**config.mk**
```make
export PLATFORM = asap7
export DESIGN_NAME = st7789_spi_sink
export DESIGN_NICKNAME = d
export VERILOG_FILES = /design/src/rtl/st7789_spi_sink.sv
export SDC_FILE = /design/constraint.sdc
export NUM_CORES = 1
export LEC_CHECK = 0
export BUFFER_PORTS_ARGS = -buffer_cell BUFx4_ASAP7_75t_R
export CAP_MARGIN = 25
export CORE_MARGIN = 0.75
export CORE_UTILIZATION = 55
export CORNER = BC
export DETAILED_ROUTE_END_ITERATION = 10
export PLACE_DENSITY = 0.75
export SLEW_MARGIN = 40
export SYNTH_ARGS = -nofsm -noshare
export SYNTH_HDL_FRONTEND = slang
export SYNTH_SLANG_ARGS = --single-unit
```
**constraint.sdc**
```tcl
# times in ps, capacitances in fF
create_clock -name w_clk -period 380 [get_ports w_clk]
set_clock_uncertainty 20 [all_clocks]
set_input_delay 38 -clock w_clk [delete_from_list [all_inputs] [get_ports w_clk]]
set_output_delay 38 -clock w_clk [all_outputs]
set_load 1 [all_outputs]
```
**src/rtl/st7789_spi_sink.sv**
```systemverilog
// ST7789 panel-side receiver: synchronises the 3-wire SCL/SDA/DC stream,
// deserialises it into bytes and decodes CASET/RASET/RAMWR into frame-buffer
// writes. Also tracks display on/off and signals frame completion.
module st7789_spi_sink #(
  parameter int SYNC_STAGES = 2,
  parameter int XMAX        = 239,
  parameter int YMAX        = 239
) (
  input  logic        w_clk,
  input  logic        w_rst,
  input  logic        st7789_SCL,
  input  logic        st7789_SDA,
  input  logic        st7789_DC,
  input  logic        st7789_RES,
  output logic        byte_valid,
  output logic [7:0]  byte_data,
  output logic        byte_dc,
  output logic        pix_we,
  output logic [15:0] pix_addr,
  output logic [15:0] pix_data,
  output logic        disp_on,
  output logic        frame_done
);

  localparam logic [7:0] CMD_SWRESET = 8'h01;
  localparam logic [7:0] CMD_DISPOFF = 8'h28;
  localparam logic [7:0] CMD_DISPON  = 8'h29;
  localparam logic [7:0] CMD_CASET   = 8'h2A;
  localparam logic [7:0] CMD_RASET   = 8'h2B;
  localparam logic [7:0] CMD_RAMWR   = 8'h2C;
  localparam logic [7:0] CMD_MADCTL  = 8'h36;
  localparam logic [7:0] CMD_COLMOD  = 8'h3A;

  localparam logic [7:0] XE_RST = 8'(XMAX);
  localparam logic [7:0] YE_RST = 8'(YMAX);
  localparam logic [8:0] X_LIM  = 9'(XMAX);
  localparam logic [8:0] Y_LIM  = 9'(YMAX);

  typedef enum logic [2:0] {
    S_IDLE, S_P_CA, S_P_RA, S_SKIP1, S_RAM_HI, S_RAM_LO
  } state_t;

  // Deserialiser state: bit counter, partial byte and the registered byte strobe.
  typedef struct packed {
    logic       scl_prev;
    logic [2:0] cnt;
    logic [6:0] shift;
    logic       valid;
    logic [7:0] data;
    logic       dc;
  } des_t;

  localparam des_t DES_RST = '{scl_prev: 1'b1, cnt: 3'd0, shift: 7'd0,
                               valid: 1'b0, data: 8'd0, dc: 1'b0};

  // Decoder state: FSM, address window, write pointer and registered outputs.
  typedef struct packed {
    state_t      st;
    logic [1:0]  pidx;
    logic [7:0]  xs;
    logic [7:0]  xe;
    logic [7:0]  ys;
    logic [7:0]  ye;
    logic [7:0]  x;
    logic [7:0]  y;
    logic [7:0]  hi;
    logic        pix_we;
    logic        frame_done;
    logic [15:0] addr;
    logic [15:0] data;
    logic        disp_on;
  } dec_t;

  localparam dec_t DEC_RST = '{st: S_IDLE, pidx: 2'd0, xs: 8'd0, xe: XE_RST,
                               ys: 8'd0, ye: YE_RST, x: 8'd0, y: 8'd0, hi: 8'd0,
                               pix_we: 1'b0, frame_done: 1'b0, addr: 16'd0,
                               data: 16'd0, disp_on: 1'b0};

  logic [SYNC_STAGES-1:0] scl_sync_q, sda_sync_q, dc_sync_q;
  des_t des_q;
  dec_t dec_q;

  logic scl_s, sda_s, dc_s, scl_fall;
  logic in_range, at_end;

  assign scl_s    = scl_sync_q[SYNC_STAGES-1];
  assign sda_s    = sda_sync_q[SYNC_STAGES-1];
  assign dc_s     = dc_sync_q[SYNC_STAGES-1];
  assign scl_fall = des_q.scl_prev & ~scl_s;

  assign in_range = ({1'b0, dec_q.x} <= X_LIM) && ({1'b0, dec_q.y} <= Y_LIM);
  assign at_end   = (dec_q.x == dec_q.xe) && (dec_q.y == dec_q.ye);

  // Synchronise the serial inputs and shift in SDA on each SCL falling edge.
  // NOTE: w_rst clears asynchronously, st7789_RES low clears on the clock edge;
  // both restore the same idle values (SCL idles high so no false edge follows).
  always_ff @(posedge w_clk or posedge w_rst) begin
    if (w_rst) begin
      scl_sync_q <= '1;
      sda_sync_q <= '0;
      dc_sync_q  <= '0;
      des_q      <= DES_RST;
    end else if (!st7789_RES) begin
      scl_sync_q <= '1;
      sda_sync_q <= '0;
      dc_sync_q  <= '0;
      des_q      <= DES_RST;
    end else begin
      // NOTE: non-blocking assignments throughout, so every flop samples the
      // pre-edge value of its neighbour and the chain shifts one stage per clock.
      scl_sync_q[0] <= st7789_SCL;
      sda_sync_q[0] <= st7789_SDA;
      dc_sync_q[0]  <= st7789_DC;
      for (int i = 1; i < SYNC_STAGES; i++) begin
        scl_sync_q[i] <= scl_sync_q[i-1];
        sda_sync_q[i] <= sda_sync_q[i-1];
        dc_sync_q[i]  <= dc_sync_q[i-1];
      end
      des_q.scl_prev <= scl_s;
      des_q.valid    <= 1'b0;
      if (scl_fall) begin
        des_q.shift <= {des_q.shift[5:0], sda_s};
        des_q.cnt   <= des_q.cnt + 3'd1;
        if (des_q.cnt == 3'd7) begin
          des_q.valid <= 1'b1;
          des_q.data  <= {des_q.shift, sda_s};
          des_q.dc    <= dc_s;
        end
      end
    end
  end

  // Command decoder FSM; advances only on a received byte.
  always_ff @(posedge w_clk or posedge w_rst) begin
    if (w_rst) begin
      dec_q <= DEC_RST;
    end else if (!st7789_RES) begin
      dec_q <= DEC_RST;
    end else begin
      dec_q.pix_we     <= 1'b0;
      dec_q.frame_done <= 1'b0;
      if (des_q.valid) begin
        if (!des_q.dc) begin
          // Any command byte aborts the current sequence.
          dec_q.st   <= S_IDLE;
          dec_q.pidx <= 2'd0;
          case (des_q.data)
            CMD_CASET:  dec_q.st <= S_P_CA;
            CMD_RASET:  dec_q.st <= S_P_RA;
            CMD_RAMWR: begin
              dec_q.st <= S_RAM_HI;
              dec_q.x  <= dec_q.xs;
              dec_q.y  <= dec_q.ys;
            end
            CMD_MADCTL, CMD_COLMOD: dec_q.st <= S_SKIP1;
            CMD_DISPON:  dec_q.disp_on <= 1'b1;
            CMD_DISPOFF: dec_q.disp_on <= 1'b0;
            CMD_SWRESET: begin
              dec_q.disp_on <= 1'b0;
              dec_q.xs      <= 8'd0;
              dec_q.xe      <= XE_RST;
              dec_q.ys      <= 8'd0;
              dec_q.ye      <= YE_RST;
            end
            default: ;
          endcase
        end else begin
          case (dec_q.st)
            S_P_CA, S_P_RA: begin
              dec_q.pidx <= dec_q.pidx + 2'd1;
              if (dec_q.pidx == 2'd1) begin
                if (dec_q.st == S_P_CA) dec_q.xs <= des_q.data;
                else                    dec_q.ys <= des_q.data;
              end
              if (dec_q.pidx == 2'd3) begin
                if (dec_q.st == S_P_CA) dec_q.xe <= des_q.data;
                else                    dec_q.ye <= des_q.data;
                dec_q.st <= S_IDLE;
              end
            end
            S_SKIP1: dec_q.st <= S_IDLE;
            S_RAM_HI: begin
              dec_q.hi <= des_q.data;
              dec_q.st <= S_RAM_LO;
            end
            S_RAM_LO: begin
              dec_q.st <= S_RAM_HI;
              if (in_range) begin
                dec_q.pix_we     <= 1'b1;
                dec_q.frame_done <= at_end;
                dec_q.addr       <= {dec_q.y, dec_q.x};
                dec_q.data       <= {dec_q.hi, des_q.data};
              end
              if (dec_q.x == dec_q.xe) begin
                dec_q.x <= dec_q.xs;
                dec_q.y <= (dec_q.y == dec_q.ye) ? dec_q.ys : dec_q.y + 8'd1;
              end else begin
                dec_q.x <= dec_q.x + 8'd1;
              end
            end
            default: ;
          endcase
        end
      end
    end
  end

  assign byte_valid = des_q.valid;
  assign byte_data  = des_q.data;
  assign byte_dc    = des_q.dc;
  assign pix_we     = dec_q.pix_we;
  assign pix_addr   = dec_q.addr;
  assign pix_data   = dec_q.data;
  assign disp_on    = dec_q.disp_on;
  assign frame_done = dec_q.frame_done;

endmodule
```
After elaboration in Yosys (flattened, before gate mapping)

Index checks and enable logic that the tools add are counted.

Register bits after elaboration: 123
Logic and storage cells: 117

Reductions and logical operators: 17
Equality and inequality tests: 38
Bitwise gates (word level): 2
Order comparisons: 2
Add/subtract/negate cells: 4
Multiplexer cells: 31

Operators with widths:

| cell                  | count |
|---|---|
| $mux W96              | 2 |
| $mux W34              | 3 |
| $mux W8               | 10 |
| $eq A8 B6 Y1 const B  | 7 |
| $mux W53              | 1 |
| $mux W42              | 1 |
| $mux W16              | 2 |
| $mux W32              | 1 |
| $pmux W3 S4           | 2 |
| $mux W21              | 1 |
| $ne A3 B2 Y1 const B  | 7 |
| $mux W20              | 1 |
| $reduce_and A5 Y1     | 4 |
| $add A8 B1 Y8 const B | 2 |
| $eq A8 B8 Y1          | 2 |
| $le A8 B8 Y1 const B  | 2 |
| $ne A2 B1 Y1 const B  | 7 |
| $reduce_and A3 Y1     | 4 |
| $mux W10              | 1 |
| $eq A3 B3 Y1 const B  | 3 |
| $eq A8 B1 Y1 const B  | 1 |
| $reduce_and A4 Y1     | 2 |
| $eq A3 B2 Y1 const B  | 2 |
| $mux W2               | 3 |
| 18 further kinds      | 23 |

Logic depth before layout (Yosys ltp)

Gate-level depths: netlist of the first run.

Depth after elaboration: 7
Gate-level depth with buffers: 9
Mapped depth without buffers: 5

Worst setup path before layout of the first run

OpenSTA, ideal clock, no wires.

Path kind: register -> register
Start point: register dec_q[57] in the netlist's numbering
End point: register dec_q[44] in the netlist's numbering
Data required time: 345.2 ps
Setup slack: 151.6 ps
Period minus slack after synthesis: 228.4 ps
Stages on the path, launching flop included: 7
Arrival: 193.5 ps
Buffers on the path: 1
Cell sequence: DFFASRHQNx1 XOR2x2 OR4x2 OAI21x1 BUFx6f AND4x1 AO221x2

Cells in the longest elaborated chain, start to end: 3

Ends and longest elaborated chain:

| what                               | line | RTL |
|---|---|---|
| start, declared                    | 81   | `dec_t dec_q;` |
| $eq A8 B8 Y1                       | 194  | `if (dec_q.x == dec_q.xe) begin` |
| $ne A3 B2 Y1 (no source line)      | n/a  |  |
| $reduce_and A4 Y1 (no source line) | n/a  |  |

No other way between the ends.
A chain may end at the register's enable or synchronous reset.

Worst setup path in the final report of the first run

Start point: register dec_q[55] in the netlist's numbering
End point: register dec_q, in the netlist pix_addr[15]

Cells in the longest elaborated chain, start to end: 4

Ends and longest elaborated chain:

| what                               | line | RTL |
|---|---|---|
| $le A8 B8 Y1                       | 91   | `assign in_range = ({1'b0, dec_q.x} <= X_LIM) && ({1'b0, dec_q.y} <= Y_LIM);` |
| $logic_and A1 B1 Y1                | 91   |  |
| $ne A2 B1 Y1 (no source line)      | n/a  |  |
| $reduce_and A4 Y1 (no source line) | n/a  |  |

No other way between the ends.

==> impl_metrics.json, run 1 <==
{
  "drtIter0Drc": 154,
  "worstPathArrival_ps": 337,
  "overflow": 0,
  "crit_buf_inv": 2,
  "p_sw_mw": 0.247,
  "grt_pass1_wl_microns": 3010,
  "synth_cell_types": 44,
  "cp_max_fo": 21,
  "dpl.hpwl_microns": 1360,
  "wl_per_cell_microns": 2.08,
  "seq_power_share_pct": 32.3,
  "ant_nets": 0,
  "crit_path_end_kind": "flip-flop",
  "drtPass1Iterations": 4,
  "start_util_pct": 56.0,
  "finalWorstSetupSlack_ps": 67.0,
  "place_area_sq_um": 106,
  "synthArstFlopShare_pct": 100,
  "hp-class": "input pin to asynchronous set/reset pin",
  "yosys.area.top_type": "DFFASRHQNx1",
  "peakVddDrop_mv": 3.10,
  "port_buffers": 50,
  "die-area_sq_um": 224,
  "worstSetupStartpointType": "flip-flop",
  "whs_ps": 1.82,
  "worst_pin_slew_ps": 129,
  "core-area_sq_um": 178,
  "critical_path.max_stage_delay_ps": 65,
  "fin_crit_sh_pct": 82.4,
  "post_route_cells_drive_above_1_share_pct": 24.8,
  "yosysSeqAreaShare_pct": 46.8,
  "gp_congestion": 0.583,
  "viasPerCell": 7.32,
  "synth-seq-cells": 123,
  "hold_viol": 0,
  "cts_root_buf": "BUFx4",
  "p_clk_share_pct": 60.5,
  "grt_pass1_vias": 6044,
  "area_delta_synth_final_pct": 13.0,
  "path_class": "flip-flop to flip-flop",
  "netlist_area_sq_um": 99.7,
  "fin_setup_tns_ps": 0,
  "synth_comb_area_leader": "compound AO/OA/AOI/OAI gates",
  "period_minus_slack_ps": 313,
  "rsz0062_at_grt": "no",
  "synth_compound_area_share_pct": 20.4,
  "io-pin-count": 51,
  "cp-startpoint": "dec_q[55]$_DFFE_PP0P_",
  "drc": 0,
  "die_w_microns": 15.0,
  "status": "completed",
  "worstPathRequired_ps": 404,
  "nets": 794,
  "p_per_area_nw_per_um2": 8270,
  "final_core_util_pct": 63.3,
  "yosys_warnings": 1,
  "swShare_pct": 26.6,
  "htree_num_levels": 4,
  "rr_worst_depth": 6,
  "comb_power_share_pct": 7.2,
  "synth_xor_area_share_pct": 3.13,
  "clk_pin_slew_ps": 10,
  "cts_tree": "done",
  "synth_cells": 664,
  "final_area_sq_um": 113,
  "synth_top_area_share_pct": 46.8,
  "slew_viol_final": 0,
  "slowest_stage": "DFFASRHQNx1",
  "vias": 6562,
  "cts.sinks": 123,
  "die_height_microns": 15.0,
  "p_leak_nw": 54.0,
  "wl_microns": 1870,
  "synth_area_leaders": "DFFASRHQNx1 47%, OAI22x1 5.9%, BUFx2 4.4%, OAI21x1 4.0%, INVx1 3.9%",
  "drv_cap": 0,
  "ys_dominant_reg_cell": "DFFASRHQNx1",
  "fmax_mhz": 3190,
  "postCtsSetupRepairBufs": 0,
  "syn_avg_cell_area_sq_um": 0.150,
  "cts_made_buffers": 17,
  "cp_cell_sequence": "OR4x1 > INVx1 > OR3x1 > OAI21x1 > BUFx6f > OAI22x1",
  "n_antenna_cell": 0,
  "internal-power_mw": 0.684,
  "row_count": 49,
  "cp.depth": 6,
  "yosys.area_share.adder_pct": 0,
  "crit_family": "simple AND/OR/NAND/NOR gates",
  "slew_headroom_pct": 59.7,
  "grt_usage_pct": 10.4,
  "crit-reg2reg-launch": "dec_q[55]$_DFFE_PP0P_",
  "synth-simple-area-share_pct": 17.4,
  "insertion_delay_ps": 62,
  "place_ws_ps": 76.0,
  "grt_max_degree": 44,
  "cts_buffer_depth": 2,
  "final-setup-viol-count": 0
}
[final timing paths]
check,end,slack [ps]
max reg2reg,pix_addr[15]$_DFFE_PP0P_,67
max,pix_addr[15]$_DFFE_PP0P_,67
max in group asynchronous,dec_q[92]$_DFFE_PP0P_,277
min,dec_q[67]$_DFFE_PP0P_,2
min in group w_clk,des_q[20]$_DFF_PP1_,3
min reg2reg,scl_sync_q[1]$_DFF_PP1_,12
[power groups by stage]
stage          sequential [mW]  clock (mW)  combinational [mW]
2_1_floorplan            0.306           0              0.0559
6_report                 0.301       0.563              0.0674
4_1_cts                  0.301       0.567              0.0665
3_5_place_dp             0.307           0              0.0635
3_3_place_gp             0.307           0              0.0602
5_1_grt                  0.301       0.586              0.0708
[cells in the mapped netlist (13+ instances only)]
master	number
OR4x1	24
AOI21x1	17
NOR2x1	13
BUFx2	60
OR2x2	18
BUFx6f	15
NAND2x1	27
DFFASRHQNx1	123
INVx1	89
AND5x1	14
AO32x1	15
OAI22x1	40
AND2x2	16
OA211x2	21
XOR2x2	13
OR3x1	20
AO21x1	22
OAI21x1	34
[worst min-delay path, stage by stage]
cell     delay, ps
BUFx2           10
BUFx4           17
BUFx2           14
INVx3            6
BUFx16f         17
[cell type report]
| cell class | instances | area, sq um |
|---|---|---|
| repair buffers | 71 | 7.39 |
| tie cells | 123 | 5.38 |
| well taps | 98 | 2.86 |
| clock inverters | 4 | 0.306 |
| flip-flops and latches | 123 | 46.6 |
| multi-input cells | 359 | 40.8 |
| inverters | 93 | 4.18 |
| fillers | 931 | 65.3 |
| clock buffers | 26 | 5.02 |
[layout by cell type (no fill, tap or decap), types with 3 or more instances in the layout]
cell and count:
OA211x2 21, AOI21x1 17, BUFx8 5, OR5x1 3
OAI21x1 34, OR4x1 24, BUFx12 3, AO32x1 15
AND5x1 14, BUFx4 51, AND2x2 16, OA21x2 8
NAND3x1 3, BUFx6f 3, BUFx3 3, XOR2x2 13
TIEHIx1 123, BUFx10 16, AND3x1 12, NAND2x1 27
XOR2x1 4, BUFx2 14, OR2x2 18, INVx3 6
OR3x1 20, OAI22x1 40, DFFASRHQNx1 123, AO21x1 22
OR4x2 3, AND4x1 12, AO221x1 4, INVx1 88
NOR2x1 13
[cell families (layout without fill, tap and decap cells)]
group,Yosys count,count (layout)
and+or+nand+nor,173,173
other,1,123
xor gates and xnor gates,19,19
DFF,123,123
AOI/OAI and AO/OA,167,167
buffers and inverters,181,194
[per-layer routing]
layer | GRT usage, % | wire, microns | vias to the layer above
M1 | - | - | 2383
M5 | 2.69 | 36 | 0
M7 | 0 | 0 | -
M3 | 21.9 | 989 | 427
M2 | 23.6 | 676 | 3706
M6 | 0 | 0 | 0
M4 | 2.75 | 168 | 46
[stage by stage]
step / cells / power, mW
floorplan: 786 / 0.362
detailed placement: 854 / 0.370
finish: 897 / 0.931
global route: 897 / 0.957
CTS: 897 / 0.935
global placement: 852 / 0.367
[state kept, by name, indices dropped and copies added, names as in the netlist]
| register | flops |
|---|---|
| byte_dc | 1 |
| pix_we | 1 |
| pix_data | 16 |
| pix_addr | 16 |
| sda_sync_q | 2 |
| byte_data | 8 |
| dec_q | 61 |
| dc_sync_q | 2 |
| scl_sync_q | 2 |
| frame_done | 1 |
| des_q | 11 |
| byte_valid | 1 |
| disp_on | 1 |
[what timing repair did]
item | CTS | global route
endpoints found under the hold margin | 42 | 0
hold buffers | 13 | 0
endpoints found under the setup margin | 0 | 0
resized for setup | 0 | 0
Power figures use the tool's default switching activity.
==> inputs of run 2 (changes only) <==
--- a/config.mk
+++ b/config.mk
@@ -5,13 +5,14 @@
 export SDC_FILE = /design/constraint.sdc
 export NUM_CORES = 1
 export LEC_CHECK = 0
+export ABC_AREA = 1
 export BUFFER_PORTS_ARGS = -buffer_cell BUFx4_ASAP7_75t_R
 export CAP_MARGIN = 25
 export CORE_MARGIN = 0.75
-export CORE_UTILIZATION = 55
+export CORE_UTILIZATION = 61
 export CORNER = BC
 export DETAILED_ROUTE_END_ITERATION = 10
-export PLACE_DENSITY = 0.75
+export PLACE_DENSITY = 0.79
 export SLEW_MARGIN = 40
 export SYNTH_ARGS = -nofsm -noshare
 export SYNTH_HDL_FRONTEND = slang
==> constraint.sdc (replaced) <==
# times in ps, capacitances in fF
create_clock -name w_clk -period 320 [get_ports w_clk]
set_clock_uncertainty 20 [all_clocks]
set_input_delay 32 -clock w_clk [delete_from_list [all_inputs] [get_ports w_clk]]
set_output_delay 32 -clock w_clk [all_outputs]
set_load 1 [all_outputs]
==> impl_metrics.json, run 2 <==
{
  "final-setup-viol-count": 0,
  "grt_max_degree": 36,
  "yosysMostFrequentCell": "DFFASRHQNx1",
  "syn_avg_cell_area_sq_um": 0.143,
  "yosys.area.top_type": "DFFASRHQNx1",
  "yosys_warnings": 1,
  "stdcell_count": 1013,
  "cp_max_fo": 24,
  "cts_root_buf": "BUFx4",
  "min_path_cells": 5,
  "insertion_delay_ps": 63,
  "cts_buffer_depth": 2,
  "overflow": 0,
  "port_buffers": 50,
  "seq_power_share_pct": 33.6,
  "ant_nets": 0,
  "grt_usage_pct": 11.4,
  "period_minus_slack_ps": 272,
  "rsz0062_at_grt": "no",
  "cts_made_buffers": 17,
  "gp_congestion": 0.601,
  "die_w_microns": 14.8,
  "peakVddDrop_mv": 3.66,
  "swShare_pct": 30.7,
  "drv_cap": 0,
  "top_register": "dec_q",
  "ys_dominant_reg_cell": "DFFASRHQNx1",
  "crit_buf_inv": 2,
  "rrSetupSlack_ps": 48,
  "cp.depth": 8,
  "m3_wirelength_microns": 1020,
  "synth_cell_types": 33,
  "start_util_pct": 61.6,
  "htree_num_levels": 4,
  "p_sw_mw": 0.369,
  "worstPathArrival_ps": 298,
  "cp_cell_sequence": "INVx5 > NAND2x2 > AOI21x1 > NOR2x2 > NAND2x2 > BUFx6f > NOR3x1 > NOR2x1",
  "rr_worst_depth": 8,
  "synth_xor_area_share_pct": 4.74,
  "wl_per_cell_microns": 1.88,
  "layout_common_cells": "123 x DFFASRHQNx1, 123 x TIEHIx1, 94 x INVx1",
  "worstSetupStartpointType": "flip-flop",
  "synth-seq-cells": 123,
  "slew_viol_final": 0,
  "crit_path_frequent_cell": "NAND2x2",
  "viasPerCell": 6.66,
  "place_area_sq_um": 116,
  "drtIter0Drc": 245,
  "grt_pass1_wl_microns": 3120,
  "wl_m2_microns": 678,
  "synth_cells": 756,
  "postCtsSetupRepairBufs": 0,
  "largest_reg_flops": 61,
  "place_ws_ps": 54.1,
  "clk_pin_slew_ps": 12,
  "grt_pass1_vias": 6371,
  "whs_ps": 2.11,
  "yosys.area_share.adder_pct": 0,
  "final_area_sq_um": 123,
  "cts_resized": 0,
  "post_route_cells_drive_above_1_share_pct": 23.6,
  "hp-class": "input pin to flip-flop",
  "finalWorstSetupSlack_ps": 48.1,
  "critical_path.max_stage_delay_ps": 53,
  "status": "completed",
  "fin_setup_tns_ps": 0,
  "yosys-top-cells-count": "123 x DFFASRHQNx1, 95 x INVx1, 84 x OAI21x1, 81 x NAND2x1, 68 x NOR2x1",
  "m4_length_microns": 159,
  "fin_crit_sh_pct": 85.0,
  "wl_microns": 1900,
  "synth_top_area_share_pct": 43.1,
  "fmax_mhz": 3680,
  "netlist_area_sq_um": 108,
  "drc": 0,
  "internal-power_mw": 0.831,
  "n_antenna_cell": 0,
  "placed_cells": 963,
  "crit_path_end_kind": "flip-flop",
  "cts_tree": "done",
  "hold_viol": 0,
  "worstPathRequired_ps": 346,
  "slew_headroom_pct": 53.4,
  "final_core_util_pct": 69.9,
  "core-area_sq_um": 176,
  "synth_area_leaders": "DFFASRHQNx1 43%, OAI21x1 9.1%, NAND2x1 6.5%, NOR2x1 5.5%, NAND3x1 3.9%",
  "dpl.hpwl_microns": 1430,
  "cts.sinks": 123,
  "io-pin-count": 51,
  "yosysSeqAreaShare_pct": 43.1,
  "synth_compound_area_share_pct": 17.8,
  "drtPass1Iterations": 3,
  "comb_power_share_pct": 12.6,
  "die-area_sq_um": 220,
  "vias": 6742,
  "p_per_area_nw_per_um2": 9780,
  "p_leak_nw": 61.9,
  "die_height_microns": 14.8,
  "slowest_stage": "DFFASRHQNx1",
  "synth_comb_area_leader": "simple AND/OR/NAND/NOR gates",
  "synth-simple-area-share_pct": 23.6,
  "path_class": "flip-flop to flip-flop",
  "crit_family": "simple AND/OR/NAND/NOR gates",
  "worst_pin_slew_ps": 149,
  "p_clk_share_pct": 53.8,
  "row_count": 49,
  "synthArstFlopShare_pct": 100,
  "nets": 908,
  "area_delta_synth_final_pct": 13.5,
  "finalPower_mw": 1.20
}
run 2: changes by cell type after synthesis, moves of 21 or more:
cell | before | now
NOR2x1 | 13 | 68
NAND2x1 | 27 | 81
OAI21x1 | 34 | 84
OAI22x1 | 40 | 0
NAND3x1 | 3 | 26
OA21x2 | 8 | 31
OR4x1 | 24 | 2
OA211x2 | 21 | 0
run 2: final timing paths:
kind,endpoint,startpoint
worst max-delay path,dec_q[69]$_DFFE_PP0P_,byte_dc$_DFFE_PP0P_
worst min-delay path,sda_sync_q[0]$_DFF_PP0_,st7789_SDA
worst max register to register,dec_q[69]$_DFFE_PP0P_,byte_dc$_DFFE_PP0P_
worst min register to register,dc_sync_q[1]$_DFF_PP0_,dc_sync_q[0]$_DFF_PP0_
max in group asynchronous,dec_q[58]$_DFFE_PP0P_,w_rst
min in group asynchronous,byte_dc$_DFFE_PP0P_,w_rst
run 2: logic make-up after synthesis:
family,Yosys count
AO/OA/AOI/OAI,175
XOR/XNOR,32
buffers and inverters,180
flip-flops,123
other,1
AND/OR/NAND/NOR,245
run 2: cell type report:
type                    instances  area, sq um
well taps                      98         2.86
multi-input cells             452         49.9
clock inverters                11        0.977
repair buffers                 81         8.14
tie cells                     123         5.38
fillers                       878         52.9
flip-flops and latches        123         46.6
inverters                     104         4.80
clock buffers                  21         4.14
run 2: tightest hold or removal path, delay by kind of cell:
kind          cells  cell delay, ps
buf+inv           4              52
simple gates      1              12
run 2: routing by layer:
layer / part of all wire, % / vias up / track usage, %
M1: - / 2540 / -
M2: 36 / 3814 / 25.3
M3: 54 / 335 / 24.3
M4: 8.4 / 51 / 2.84
M5: 2.1 / 2 / 3.02
M6: 0.053 / 0 / 0
M7: 0 / - / 0
run 2: timing repair:
action,in CTS,in global routing
setup endpoints to repair,0,0
hold buffers,17,1
hold endpoints to repair,74,1
run 2: power by group through the flow:
stage               Sequential (mW)  Clock [mW]  Combinational, mW
floorplan                     0.407           0              0.136
finish                        0.403       0.646              0.151
global placement              0.410           0              0.140
detailed placement            0.411           0              0.145
global route                  0.404       0.672              0.159
CTS                           0.403       0.652              0.150
==> inputs of run 3 (changes only) <==
--- a/config.mk
+++ b/config.mk
@@ -5,14 +5,14 @@
 export SDC_FILE = /design/constraint.sdc
 export NUM_CORES = 1
 export LEC_CHECK = 0
-export ABC_AREA = 1
+export ABC_AREA = 0
 export BUFFER_PORTS_ARGS = -buffer_cell BUFx4_ASAP7_75t_R
 export CAP_MARGIN = 25
 export CORE_MARGIN = 0.75
-export CORE_UTILIZATION = 61
+export CORE_UTILIZATION = 55
 export CORNER = BC
 export DETAILED_ROUTE_END_ITERATION = 10
-export PLACE_DENSITY = 0.79
+export PLACE_DENSITY = 0.75
 export SLEW_MARGIN = 40
 export SYNTH_ARGS = -nofsm -noshare
 export SYNTH_HDL_FRONTEND = slang
==> constraint.sdc (replaced) <==
# times in ps, capacitances in fF
create_clock -name w_clk -period 240 [get_ports w_clk]
set_clock_uncertainty 20 [all_clocks]
set_input_delay 24 -clock w_clk [delete_from_list [all_inputs] [get_ports w_clk]]
set_output_delay 24 -clock w_clk [all_outputs]
set_load 1 [all_outputs]
==> impl_metrics.json, run 3 (synthesized netlist as in run 1, its figures left out) <==
{
  "status": "completed",
  "cp.depth": 5,
  "grt_usage_pct": 11.0,
  "critical_path.max_stage_delay_ps": 56,
  "top_register": "dec_q",
  "port_buffers": 50,
  "postCtsSetupRepairBufs": 0,
  "clk_pin_slew_ps": 12,
  "hp-class": "input pin to asynchronous set/reset pin",
  "vias": 6804,
  "rr_worst_depth": 5,
  "crit_family": "simple AND/OR/NAND/NOR gates",
  "p_leak_nw": 60.8,
  "overflow": 0,
  "largest_reg_flops": 61,
  "dpl.hpwl_microns": 1430,
  "cts.sinks": 123,
  "cts_resized": 0,
  "slew_headroom_pct": 76.4,
  "worst_pin_slew_ps": 75.6,
  "n_fill_cell": 908,
  "post_route_cells_drive_above_1_share_pct": 29.3,
  "start_util_pct": 56.0,
  "fmax_mhz": 4270,
  "cp_max_fo": 13,
  "worstPathArrival_ps": 260,
  "cts_hold_buf": 18,
  "worstPathRequired_ps": 266,
  "p_per_area_nw_per_um2": 13200,
  "slowest_stage": "DFFASRHQNx1",
  "area_delta_synth_final_pct": 17.4,
  "stdcell_count": 948,
  "core-area_sq_um": 178,
  "cts_tree": "done",
  "layout_common_cells": "123 x DFFASRHQNx1, 123 x TIEHIx1, 88 x INVx1",
  "fin_crit_sh_pct": 97.5,
  "viasPerCell": 7.18,
  "rsz0062_at_grt": "no",
  "die_w_microns": 15.0,
  "n_antenna_cell": 0,
  "die-area_sq_um": 224,
  "reg2reg_to": "dec_q[44]$_DFFE_PP0P_",
  "path_class": "flip-flop to flip-flop",
  "drv_cap": 0,
  "grt_pass1_vias": 6250,
  "hold_viol": 0,
  "io-pin-count": 51,
  "ant_nets": 0,
  "insertion_delay_ps": 62,
  "rrSetupSlack_ps": 6,
  "finalPower_mw": 1.54,
  "drtIter0Drc": 161,
  "final_core_util_pct": 65.8,
  "cts_buffer_depth": 2,
  "nets": 843,
  "die_height_microns": 15.0,
  "wl_per_cell_microns": 2.05,
  "cts_made_buffers": 17,
  "grt_max_degree": 31,
  "placed_cells": 898,
  "period_minus_slack_ps": 234,
  "wl_microns": 1950,
  "cts_root_buf": "BUFx4",
  "drtPass1Iterations": 4,
  "grt_pass1_wl_microns": 3180,
  "cp_cell_sequence": "INVx3 > AND5x1 > AO31x2 > AND3x4 > AO221x2",
  "crit_buf_inv": 1,
  "peakVddDrop_mv": 5.71,
  "gp_congestion": 0.574,
  "crit_path_end_kind": "flip-flop",
  "fin_setup_tns_ps": 0,
  "worstSetupStartpointType": "flip-flop",
  "htree_num_levels": 4,
  "crit-reg2reg-launch": "byte_data[5]$_DFFE_PP0P_",
  "final-setup-viol-count": 0,
  "drc": 0,
  "slew_viol_final": 0,
  "row_count": 49
}
run 3: cell types whose count changed in the layout (fill, tap and decap cells not counted), sizes merged, moves of 23 or more:
cell	before	now
OA21	31	8
NOR2	72	14
OAI21	84	34
OR4	2	27
OAI22	0	40
BUF	102	150
NAND2	88	27
run 3: routing by layer:
layer | part of all wire [%] | vias to the layer above | GRT usage, % | routed length (microns)
M1 | - | 2484 | - | -
M2 | 34 | 3815 | 24.7 | 653
M3 | 54 | 451 | 23.6 | 1050
M4 | 10 | 54 | 2.98 | 200
M5 | 2.0 | 0 | 2.51 | 39
M6 | 0 | 0 | 0 | 0
M7 | 0 | - | 0 | 0
run 3: worst max path at each step:
stage	start	to	slack (ps)
3_3_place_gp	byte_data[5]$_DFFE_PP0P_	dec_q[45]$_DFFE_PP0P_	15
6_report	byte_data[5]$_DFFE_PP0P_	dec_q[44]$_DFFE_PP0P_	6
5_1_grt	byte_data[5]$_DFFE_PP0P_	dec_q[44]$_DFFE_PP0P_	3
3_5_place_dp	byte_data[5]$_DFFE_PP0P_	dec_q[45]$_DFFE_PP0P_	13
2_1_floorplan	dec_q[57]$_DFFE_PP0P_	dec_q[44]$_DFFE_PP0P_	12
4_1_cts	byte_data[5]$_DFFE_PP0P_	dec_q[44]$_DFFE_PP0P_	9
run 3: cell type report:
type                       instances  area [sq um]  share of cell area (%)
clock inverter                     2         0.146                   0.125
tie                              123          5.38                    4.60
multi-input combinational        359          40.8                    34.9
inverter                          93          4.18                    3.57
timing repair buffer             120          11.4                    9.72
tap                               98          2.86                    2.44
clock buffer                      30          5.64                    4.82
sequential                       123          46.6                    39.8
run 3: through the flow:
| step | setup slack, ps | hold slack [ps] | cell area [sq um] |
|---|---|---|---|
| 2_1_floorplan | 11.6 | 5.48 | 105 |
| 3_3_place_gp | 15.3 | 14.7 | 110 |
| 3_5_place_dp | 13.3 | 14.9 | 110 |
| 4_1_cts | 9.43 | 3.71 | 117 |
| 5_1_grt | 2.81 | 3.73 | 117 |
| 6_report | 6.01 | 3.32 | 117 |
run 3: tightest hold or removal path, cell delays in order:
cell	delay, ps
BUFx2	10
BUFx2	12
BUFx4	17
BUFx2	14
INVx3	23
run 3: where the power goes:
part           total, mW  internal, mW  switching (mW)
registers          0.476         0.468         0.00834
logic              0.109        0.0339          0.0755
clock network      0.958         0.650           0.308
